<file path="config.mk">
export PLATFORM = ihp-sg13g2
export DESIGN_NAME = lsu
export DESIGN_NICKNAME = d
export VERILOG_FILES = /design/src/rtl/lsu_pkg.sv /design/src/rtl/lsu_align.sv /design/src/rtl/lsu.sv
export SDC_FILE = /design/constraint.sdc
export NUM_CORES = 1
export LEC_CHECK = 0
export ABC_AREA = 0
export BUFFER_PORTS_ARGS = -buffer_cell sg13g2_buf_2
export CAP_MARGIN = 25
export CORE_MARGIN = 20
export CORE_UTILIZATION = 45
export CTS_CLUSTER_DIAMETER = 40
export CTS_CLUSTER_SIZE = 6
export DETAILED_ROUTE_END_ITERATION = 10
export PLACE_DENSITY = 0.77
export SLEW_MARGIN = 5
export SYNTH_ARGS = -nofsm -noshare
export SYNTH_HDL_FRONTEND = slang
export SYNTH_SLANG_ARGS = --single-unit
</file>
<file path="constraint.sdc">
create_clock -name clk -period 2.1 [get_ports clk]
set_input_delay 0.105 -clock clk [delete_from_list [all_inputs] [get_ports clk]]
set_output_delay 0.105 -clock clk [all_outputs]
set_load 0.005 [all_outputs]
</file>
<file path="src/rtl/lsu_pkg.sv">
// Shared encodings for the load/store unit: memory-op codes, response
// error codes and the FSM state type.
package lsu_pkg;

  localparam logic [2:0] MOP_B  = 3'b000;
  localparam logic [2:0] MOP_H  = 3'b001;
  localparam logic [2:0] MOP_W  = 3'b010;
  localparam logic [2:0] MOP_BU = 3'b100;
  localparam logic [2:0] MOP_HU = 3'b101;

  localparam logic [1:0] ERR_NONE    = 2'b00;
  localparam logic [1:0] ERR_ALIGN   = 2'b01;
  localparam logic [1:0] ERR_TIMEOUT = 2'b10;

  typedef enum logic [1:0] {
    ST_IDLE = 2'b00,
    ST_MEM  = 2'b01,
    ST_RESP = 2'b10
  } state_e;

endpackage

</file>
<file path="src/rtl/lsu_align.sv">
// Combinational lane logic: legality check, store byte-mask/replication
// and load extraction with sign or zero extension.
module lsu_align
  import lsu_pkg::*;
(
  input  logic [2:0]  memop_i,
  input  logic [1:0]  off_i,
  input  logic [31:0] wdata_i,
  input  logic [31:0] rdata_i,
  output logic        legal_o,
  output logic [3:0]  wmask_o,
  output logic [31:0] wdata_o,
  output logic [31:0] rdata_o
);

  logic [31:0] shifted;

  // NOTE: every output gets a default before the case so no latch is inferred
  // for op codes that leave some outputs unassigned.
  always_comb begin
    legal_o = 1'b0;
    wmask_o = 4'b0000;
    wdata_o = '0;
    rdata_o = '0;
    shifted = rdata_i >> {off_i, 3'b000};
    case (memop_i)
      MOP_B, MOP_BU: begin
        legal_o = 1'b1;
        wmask_o = 4'b0001 << off_i;
        wdata_o = {4{wdata_i[7:0]}};
        rdata_o = (memop_i == MOP_B) ? {{24{shifted[7]}}, shifted[7:0]}
                                     : {24'b0, shifted[7:0]};
      end
      MOP_H, MOP_HU: begin
        legal_o = ~off_i[0];
        wmask_o = 4'b0011 << off_i;
        wdata_o = {2{wdata_i[15:0]}};
        rdata_o = (memop_i == MOP_H) ? {{16{shifted[15]}}, shifted[15:0]}
                                     : {16'b0, shifted[15:0]};
      end
      MOP_W: begin
        legal_o = (off_i == 2'b00);
        wmask_o = 4'b1111;
        wdata_o = wdata_i;
        rdata_o = shifted;
      end
      default: ;
    endcase
  end

endmodule

</file>
<file path="src/rtl/lsu.sv">
// Load/store unit: accepts one ALU-addressed request, runs a single req/ack
// memory transaction with timeout, and returns a one-cycle response pulse.
module lsu
  import lsu_pkg::*;
#(
  parameter int MEM_TIMEOUT = 255
) (
  input  logic        clk,
  input  logic        rst_n,
  input  logic        req_valid,
  output logic        req_ready,
  input  logic        req_we,
  input  logic [2:0]  req_memop,
  input  logic [31:0] req_addr,
  input  logic [31:0] req_wdata,
  output logic        rsp_valid,
  output logic [31:0] rsp_rdata,
  output logic [1:0]  rsp_err,
  output logic        mem_req,
  output logic        mem_we,
  output logic [31:0] mem_addr,
  output logic [3:0]  mem_wmask,
  output logic [31:0] mem_wdata,
  input  logic        mem_ack,
  input  logic [31:0] mem_rdata
);

  localparam logic [15:0] CNT_LAST = 16'(MEM_TIMEOUT - 1);

  state_e      state_q, state_d;
  logic [15:0] cnt_q, cnt_d;
  logic        we_q;
  logic [2:0]  memop_q;
  logic [1:0]  off_q;

  logic        mem_req_q, mem_req_d;
  logic        mem_we_q, mem_we_d;
  logic [31:0] mem_addr_q, mem_addr_d;
  logic [3:0]  mem_wmask_q, mem_wmask_d;
  logic [31:0] mem_wdata_q, mem_wdata_d;
  logic        rsp_valid_q, rsp_valid_d;
  logic [31:0] rsp_rdata_q, rsp_rdata_d;
  logic [1:0]  rsp_err_q, rsp_err_d;

  logic        idle;
  logic        accept;
  logic [2:0]  al_memop;
  logic [1:0]  al_off;
  logic        al_legal;
  logic [3:0]  al_wmask;
  logic [31:0] al_wdata;
  logic [31:0] al_rdata;

  assign idle   = (state_q == ST_IDLE);
  assign accept = idle & req_valid;

  // In IDLE the checker looks at the incoming request; in MEM it extracts
  // load data using the latched op and byte offset.
  assign al_memop = idle ? req_memop : memop_q;
  assign al_off   = idle ? req_addr[1:0] : off_q;

  lsu_align u_align (
    .memop_i (al_memop),
    .off_i   (al_off),
    .wdata_i (req_wdata),
    .rdata_i (mem_rdata),
    .legal_o (al_legal),
    .wmask_o (al_wmask),
    .wdata_o (al_wdata),
    .rdata_o (al_rdata)
  );

  always_comb begin
    state_d     = state_q;
    cnt_d       = cnt_q;
    mem_req_d   = mem_req_q;
    mem_we_d    = mem_we_q;
    mem_addr_d  = mem_addr_q;
    mem_wmask_d = mem_wmask_q;
    mem_wdata_d = mem_wdata_q;
    rsp_valid_d = 1'b0;
    rsp_rdata_d = '0;
    rsp_err_d   = ERR_NONE;
    case (state_q)
      ST_IDLE: begin
        if (req_valid) begin
          if (!al_legal) begin
            state_d     = ST_RESP;
            rsp_valid_d = 1'b1;
            rsp_err_d   = ERR_ALIGN;
          end else begin
            state_d     = ST_MEM;
            cnt_d       = '0;
            mem_req_d   = 1'b1;
            mem_we_d    = req_we;
            mem_addr_d  = {req_addr[31:2], 2'b00};
            mem_wmask_d = req_we ? al_wmask : 4'b0000;
            mem_wdata_d = req_we ? al_wdata : '0;
          end
        end
      end
      ST_MEM: begin
        // An ack in the final timeout cycle still completes normally.
        if (mem_ack) begin
          state_d     = ST_RESP;
          mem_req_d   = 1'b0;
          rsp_valid_d = 1'b1;
          rsp_rdata_d = we_q ? '0 : al_rdata;
        end else if (cnt_q == CNT_LAST) begin
          state_d     = ST_RESP;
          mem_req_d   = 1'b0;
          rsp_valid_d = 1'b1;
          rsp_err_d   = ERR_TIMEOUT;
        end else begin
          cnt_d = cnt_q + 16'd1;
        end
      end
      ST_RESP: state_d = ST_IDLE;
      default: state_d = ST_IDLE;
    endcase
  end

  // NOTE: sequential state uses non-blocking assignments only, so every
  // register samples the pre-edge values regardless of statement order.
  always_ff @(posedge clk or negedge rst_n) begin
    if (!rst_n) begin
      state_q     <= ST_IDLE;
      cnt_q       <= '0;
      we_q        <= 1'b0;
      memop_q     <= MOP_B;
      off_q       <= 2'b00;
      mem_req_q   <= 1'b0;
      mem_we_q    <= 1'b0;
      mem_addr_q  <= '0;
      mem_wmask_q <= 4'b0000;
      mem_wdata_q <= '0;
      rsp_valid_q <= 1'b0;
      rsp_rdata_q <= '0;
      rsp_err_q   <= ERR_NONE;
    end else begin
      state_q     <= state_d;
      cnt_q       <= cnt_d;
      if (accept) begin
        we_q    <= req_we;
        memop_q <= req_memop;
        off_q   <= req_addr[1:0];
      end
      mem_req_q   <= mem_req_d;
      mem_we_q    <= mem_we_d;
      mem_addr_q  <= mem_addr_d;
      mem_wmask_q <= mem_wmask_d;
      mem_wdata_q <= mem_wdata_d;
      rsp_valid_q <= rsp_valid_d;
      rsp_rdata_q <= rsp_rdata_d;
      rsp_err_q   <= rsp_err_d;
    end
  end

  assign req_ready = idle;
  assign rsp_valid = rsp_valid_q;
  assign rsp_rdata = rsp_rdata_q;
  assign rsp_err   = rsp_err_q;
  assign mem_req   = mem_req_q;
  assign mem_we    = mem_we_q;
  assign mem_addr  = mem_addr_q;
  assign mem_wmask = mem_wmask_q;
  assign mem_wdata = mem_wdata_q;

endmodule

</file>
==> run summary, run 1 <==
via count of the first global-routing pass = 5988
Yosys warning count = 1
total core area = 23700 um^2
violated checks = max-fanout violations
port bufs = 207
clock skew = 0.0126 ns
share of synthesized area spent on multiplexers = 12.0%
Max VDD drop = 9.45 mV
Gate Count Post-Synth = 579
post-DR wirelength/cell = 36.5 um
slack of the worst reg-to-reg path = 0.14 ns
power density normalized to cell area = 707 nW/um^2
worst endpoint required time = 2.32 ns
most used cells in the layout excluding fill and tap cells = 211 x sg13g2_buf_2, 127 x sg13g2_dfrbpq_1, 72 x sg13g2_o21ai_1
achievable clock frequency = 511 MHz
kind of capture point of the worst setup path = flop
tap cell count = 0
TritonCTS clock tree = done
max-capacitance violation count = 0
Metal4 capacity usage during global routing = 1.06%
sequential area share after synthesis = 56.3%
n_diodes = 0
clock latency on the worst-skew pair = 0.37 ns
TNS Setup = 0 ns
RD Place Congestion = 0.610
Leakage = 657 nW
average instance area after synthesis = 19.1 um^2
Metal2 usage = 29.5%
main combinational cell family by area after synthesis = compound AO/OA/AOI/OAI gates
post-DR vias/cell = 6.58
clock buffer depth = 3
Hold Violations, Final = 0
sum of net half-perimeters after detailed placement = 22.5 mm
Post-Synthesis Cell Area = 11100 um^2
placement row count = 40
IO Count = 210
CP Data Arrival Time = 2.18 ns
transition at the pin with the smallest max-transition slack = 0.313 ns
CTS HTree Levels = 5
worst reg2reg path startpoint = state_q[1]
global-route usage over all layers = 11.4%
routing layer with the top usage in global route = Metal2
aggregate routed wire length = 33.8 mm
path class of the lowest-slack min-delay path = in -> reg
number of detailed-routing iterations run before antenna repair = 5
wire length on Metal2 = 17.3 mm
antenna violations before repair = 1
most common cell after layout, fill and taps aside = sg13g2_buf_2
area of the die = 38700 um^2
launching element of the worst setup path = state_q[1]
number of filler instances in the final layout = 1033
ratio of cells with drive above 1 in the final layout = 28.9%
number of library cell types mapped by synthesis = 32
CTS Buf Count = 49
worst setup path end = mem_wdata[9]
final worst hold slack = 0.00997 ns
fraction of the cycle the final worst path needs = 93.2%
highest fanout seen on the critical path = 8
CTS Root Buffer Type = sg13g2_buf_8
Setup crit start kind = flop
wire length of the first global-routing pass = 48.7 mm
share of the synthesized area in compound gates (AO/OA/AOI/OAI) = 13.5%
starting utilization of the core area = 46.7%
global routing Metal3 resource utilization = 16.4%
maximum number of pins on one net before global-route repair = 17
GRT overflow = 0
Clk pin slew, worst setup/hold paths = 0.02 ns
Synth Register Bits = 127
R2R depth = 9
outcome = finished with violations
Slew headroom = 87.5%
floorplan die width = 197 um
basic-gate share of the synthesized area counting and, or, nand and nor cells = 12.7%
end of the worst register-to-register path = mem_wdata[9]
Layout Area Growth over Synthesis = 41.2%
type of the setup path with the least slack = reg -> reg
die height = 197 um
final worst path period need = 1.96 ns
wire length on Metal4 = 2.31 mm
total count of max-transition violations in the final report = 0
count of antenna-violating nets left after detailed routing = 0
number of max-fanout violations in the final report = 1
Iteration-0 DRC Markers = 529
unrepaired setup endpoints after global routing = no
routed via count = 6092
number of DRC violations after detailed routing = 0
net count reported at finish = 1031
Metal3 wirelength from detailed routing = 14.2 mm
fraction of synthesized cell area in xor and xnor cells = 0%
Sinks on Clock Net = 127
Setup violations, final = 0
## worst max-delay path, stage by stage, from the launching register on
cell and delay, ns:
sg13g2_dfrbpq_1 0.23, sg13g2_or2_1 0.20, sg13g2_buf_1 0.14, sg13g2_mux2_1 0.22
sg13g2_o21ai_1 0.25, sg13g2_and2_2 0.24, sg13g2_buf_4 0.15, sg13g2_nand2_2 0.08
sg13g2_buf_1 0.16, sg13g2_o21ai_1 0.14
## power breakdown
| part | internal, mW | switching (mW) | total, mW |
|---|---|---|---|
| Clock | 2.26 | 0.980 | 3.24 |
| Sequential | 4.34 | 0.343 | 4.69 |
| Combinational | 1.47 | 1.65 | 3.12 |
## registers in the layout (all words and copies together) (netlist names)
register,cells
we_q,1
mem_wmask,4
rsp_rdata,32
rsp_err,2
mem_wdata,32
off_q,2
state_q,2
memop_q,3
mem_we,1
rsp_valid,1
mem_req,1
cnt_q,16
mem_addr,30
## cell families (layout without fill, tap and decap cells)
logic type | after synthesis | in the layout
buffers and inverters | 68 | 414
muxes | 72 | 72
AOI/OAI and AO/OA | 148 | 148
other | 1 | 2
and+or+nand+nor | 163 | 163
DFF | 127 | 127
## per-stage QoR
stage	setup WS (ns)	utilization, %	std cells	power (mW)	instance area (um^2)
2_1_floorplan	0.561	-	580	6.49	11100
3_3_place_gp	0.316	54.7	805	7.44	12900
3_5_place_dp	0.160	54.7	805	7.55	12900
4_1_cts	0.141	66.0	926	10.8	15600
5_1_grt	0.0278	66.0	926	11.4	15600
6_report	0.142	66.0	926	11.0	15600
## cells in the mapped netlist, drive strengths merged
cell,n,area share [%]
a21o,20,2.3
a21oi,21,1.8
a221oi,2,0.26
a22oi,33,3.2
and2,9,0.74
and4,3,0.39
buf,49,4.6
dfrbpq,127,56
inv,19,0.95
mux2,71,12
mux4,1,0.34
nand2,44,2.9
nand2b,15,1.2
nand3,19,1.6
nand3b,3,0.34
nand4,1,0.098
nor2,35,2.3
nor2b,5,0.41
nor3,11,0.97
nor4,9,0.98
o21ai,72,5.9
or2,9,0.74
tielo,1,0.066
## routing by layer
metal   part of all wire [%]  up-vias
Metal1                     -     2826
Metal2                    51     2936
Metal4                   6.8        6
Metal3                    42      324
Metal5                 0.038        -
## worst min path at each step
stage | start | to | slack [ns] | cells after the start
3_3_place_gp | mem_wmask[2] | mem_wmask[2] | 0.27 | 2
6_report | mem_rdata[16] | rsp_rdata[8] | 0.01 | 3
3_5_place_dp | mem_wdata[29] | mem_wdata[29] | 0.28 | 2
5_1_grt | mem_rdata[21] | rsp_rdata[13] | 0.003 | 3
4_1_cts | mem_rdata[16] | rsp_rdata[8] | 0.0005 | 3
2_1_floorplan | rst_n | cnt_q[0] | 0.20 | 0
## final cells by class
cell class	count	area (um^2)	share of cell area, %
sequential	127	6220	39.8
multi-input combinational	383	4220	27.1
timing repair buffer	345	3540	22.7
clock buffer	49	1500	9.63
inverter	19	105	0.674
tie	2	14.5	0.0930
clock inverter	1	5.44	0.0349
## timing repair
action,4_1_cts,5_1_grt
hold endpoints to repair,78,0
hold buffers,71,0
setup endpoints to repair,0,3
setup buffers,0,0
gates resized for setup,0,1
(Power assumes the default switching activity.)
==> run 2, diff against run 1 <==
--- a/config.mk
+++ b/config.mk
@@ -13,6 +13,7 @@
 export CTS_CLUSTER_DIAMETER = 40
 export CTS_CLUSTER_SIZE = 6
 export DETAILED_ROUTE_END_ITERATION = 10
+export MAX_ROUTING_LAYER = Metal4
 export PLACE_DENSITY = 0.77
 export SLEW_MARGIN = 5
 export SYNTH_ARGS = -nofsm -noshare
==> run summary, run 2 (synthesis results as in run 1) <==
P_int = 8.07 mW (about the same)
number of DRC violations after detailed routing = 0 (unchanged)
Metal4 capacity usage during global routing = 0.915% (was 1.06%)
Worst path max stage delay = 0.24 ns (was 0.25 ns)
Max VDD drop = 9.42 mV (was 9.45 mV)
final cell area excluding filler cells = 15600 um^2 (unchanged)
part of the power in the clock network = 29.3% (about the same)
Iteration-0 DRC Markers = 502 (was 529)
path class of the lowest-slack min-delay path = in -> reg (unchanged)
IO Count = 210 (unchanged)
max-capacitance violation count = 0 (unchanged)
worst endpoint required time = 2.33 ns (was 2.32 ns)
Slew headroom = 87.3% (was 87.5%)
global-route usage over all layers = 15.7% (was 11.4%)
Setup crit start kind = flop (unchanged)
wire length of the first global-routing pass = 48.9 mm (was 48.7 mm)
worst hold stages = 3 (unchanged)
Final Worst Setup Slack = 0.153 ns (was 0.142 ns)
post-place instance area = 12900 um^2 (unchanged)
net count reported at finish = 1031 (unchanged)
Placement Setup Slack = 0.160 ns (unchanged)
Hold Violations, Final = 0 (unchanged)
violated checks = max-fanout violations (unchanged)
TritonCTS clock tree = done (unchanged)
routed via count = 6123 (was 6092)
sum of net half-perimeters after detailed placement = 22.5 mm (unchanged)
Sinks on Clock Net = 127 (unchanged)
total chip power = 11.0 mW (about the same)
placement row count = 40 (unchanged)
ratio of cells with drive above 1 in the final layout = 28.9% (unchanged)
CTS HTree Levels = 5 (unchanged)
via count of the first global-routing pass = 5994 (was 5988)
total core area = 23700 um^2 (unchanged)
floorplan die width = 197 um (unchanged)
most common cell after layout, fill and taps aside = sg13g2_buf_2 (unchanged)
Post-CTS Setup Inserts = 0 (unchanged)
achievable clock frequency = 514 MHz (was 511 MHz)
GRT overflow = 0 (unchanged)
Setup violations, final = 0 (unchanged)
number of max-fanout violations in the final report = 1 (unchanged)
Clk pin slew, worst setup/hold paths = 0.03 ns (was 0.02 ns)
transition at the pin with the smallest max-transition slack = 0.319 ns (was 0.313 ns)
RD Place Congestion = 0.768 (was 0.610)
CTS Root Buffer Type = sg13g2_buf_8 (unchanged)
outcome = finished with violations (unchanged)
maximum number of pins on one net before global-route repair = 17 (unchanged)
global routing Metal3 resource utilization = 16.4% (unchanged)
total count of max-transition violations in the final report = 0 (unchanged)
clock buffer depth = 3 (unchanged)
most used cells in the layout excluding fill and tap cells = 211 x sg13g2_buf_2, 127 x sg13g2_dfrbpq_1, 72 x sg13g2_o21ai_1 (unchanged)
n_diodes = 0 (unchanged)
fraction of the cycle the final worst path needs = 92.7% (was 93.2%)
die height = 197 um (unchanged)
cell chain of the critical path = or2_1 -> buf_1 -> mux2_1 -> o21ai_1 -> and2_2 -> buf_4 -> nand2_2 -> buf_1 -> o21ai_1 (unchanged)
post-DR wirelength/cell = 36.5 um (about the same)
area of the die = 38700 um^2 (unchanged)
starting utilization of the core area = 46.7% (unchanged)
tap cell count = 0 (unchanged)
unrepaired setup endpoints after global routing = no (unchanged)
CTS Buf Count = 49 (unchanged)
sequential share of power = 42.5% (was 42.4%)
power density normalized to cell area = 707 nW/um^2 (about the same)
routing layer with the top usage in global route = Metal2 (unchanged)
reported net switching power = 2.96 mW (was 2.97 mW)
count of antenna-violating nets left after detailed routing = 0 (unchanged)
type of the setup path with the least slack = reg -> reg (unchanged)
port bufs = 207 (unchanged)
post-DR vias/cell = 6.61 (was 6.58)
aggregate routed wire length = 33.8 mm (about the same)
antenna violations before repair = 0 (was 1)
critical-path cell with the highest stage delay = sg13g2_o21ai_1 (unchanged)
proportion of total power due to net switching = 26.8% (was 26.9%)
R2R depth = 9 (unchanged)
CP Data Arrival Time = 2.17 ns (was 2.18 ns)
final worst path period need = 1.95 ns (was 1.96 ns)
combinational fraction of design power = 28.2% (about the same)
kind of capture point of the worst setup path = flop (unchanged)
Layout Area Growth over Synthesis = 41.2% (unchanged)
number of detailed-routing iterations run before antenna repair = 5 (unchanged)
TNS Setup = 0 ns (unchanged)
Leakage = 657 nW (unchanged)
highest fanout seen on the critical path = 8 (unchanged)
clock latency on the worst-skew pair = 0.37 ns (about the same)
Metal2 usage = 29.6% (was 29.5%)
clock skew = 0.0108 ns (was 0.0126 ns)
## run 2: cell counts in the layout (fill, tap and decap cells not counted)
Identical to the previous run, type by type.
## run 2: power groups by stage
stage | Sequential [mW] | Clock [mW] | Combinational [mW]
5_1_grt | 4.74 | 3.34 | 3.35
2_1_floorplan | 4.58 | 0 | 1.91
3_5_place_dp | 4.66 | 0 | 2.88
4_1_cts | 4.65 | 3.17 | 3.01
3_3_place_gp | 4.64 | 0 | 2.81
6_report | 4.69 | 3.24 | 3.11
## run 2: worst paths after layout
check / slack [ns] / end / start
max: 0.15 / mem_wdata[14] / state_q[1]
min: 0.01 / rsp_rdata[8] / mem_rdata[16]
max reg2reg: 0.15 / mem_wdata[14] / state_q[1]
min reg2reg: 0.29 / mem_wmask[1] / mem_wmask[1]
max in group asynchronous: 0.97 / mem_addr[4] / rst_n
min in group asynchronous: 0.32 / mem_wdata[7] / rst_n
## run 2: worst max-delay path: cells and delay by family (launching register included)
family,cells,cell delay (ns)
buf+inv,3,0.46
flops,1,0.23
compound gates,2,0.38
simple gates,3,0.51
mux,1,0.22
## run 2: cell type report
cell class | count | area (um^2)
clock buffer | 49 | 1500
clock inverter | 1 | 5.44
fill | 1033 | 8050
inverter | 19 | 105
multi-input combinational | 383 | 4220
sequential | 127 | 6220
tie | 2 | 14.5
timing repair buffer | 345 | 3540
## run 2: layer usage
layer   routed length (um)  vias up  share of wire (%)
Metal1                   -     2828                  -
Metal2               17400     2968                 51
Metal3               14200      327                 42
Metal4                2250        0                6.7
Metal5                   0        -                  0
## run 2: timing repair
item	CTS	global route
hold buffers	71	0
hold endpoints to repair	78	0
setup endpoints to repair	0	4
gates resized for setup	0	1
## run 2: metrics by stage
stage | hold WS [ns] | util (%) | instances
3_3_place_gp | 0.273 | 54.7 | 805
4_1_cts | 0.000548 | 66.0 | 926
6_report | 0.0132 | 66.0 | 926
3_5_place_dp | 0.277 | 54.7 | 805
5_1_grt | 0.00416 | 66.0 | 926
2_1_floorplan | 0.202 | - | 580
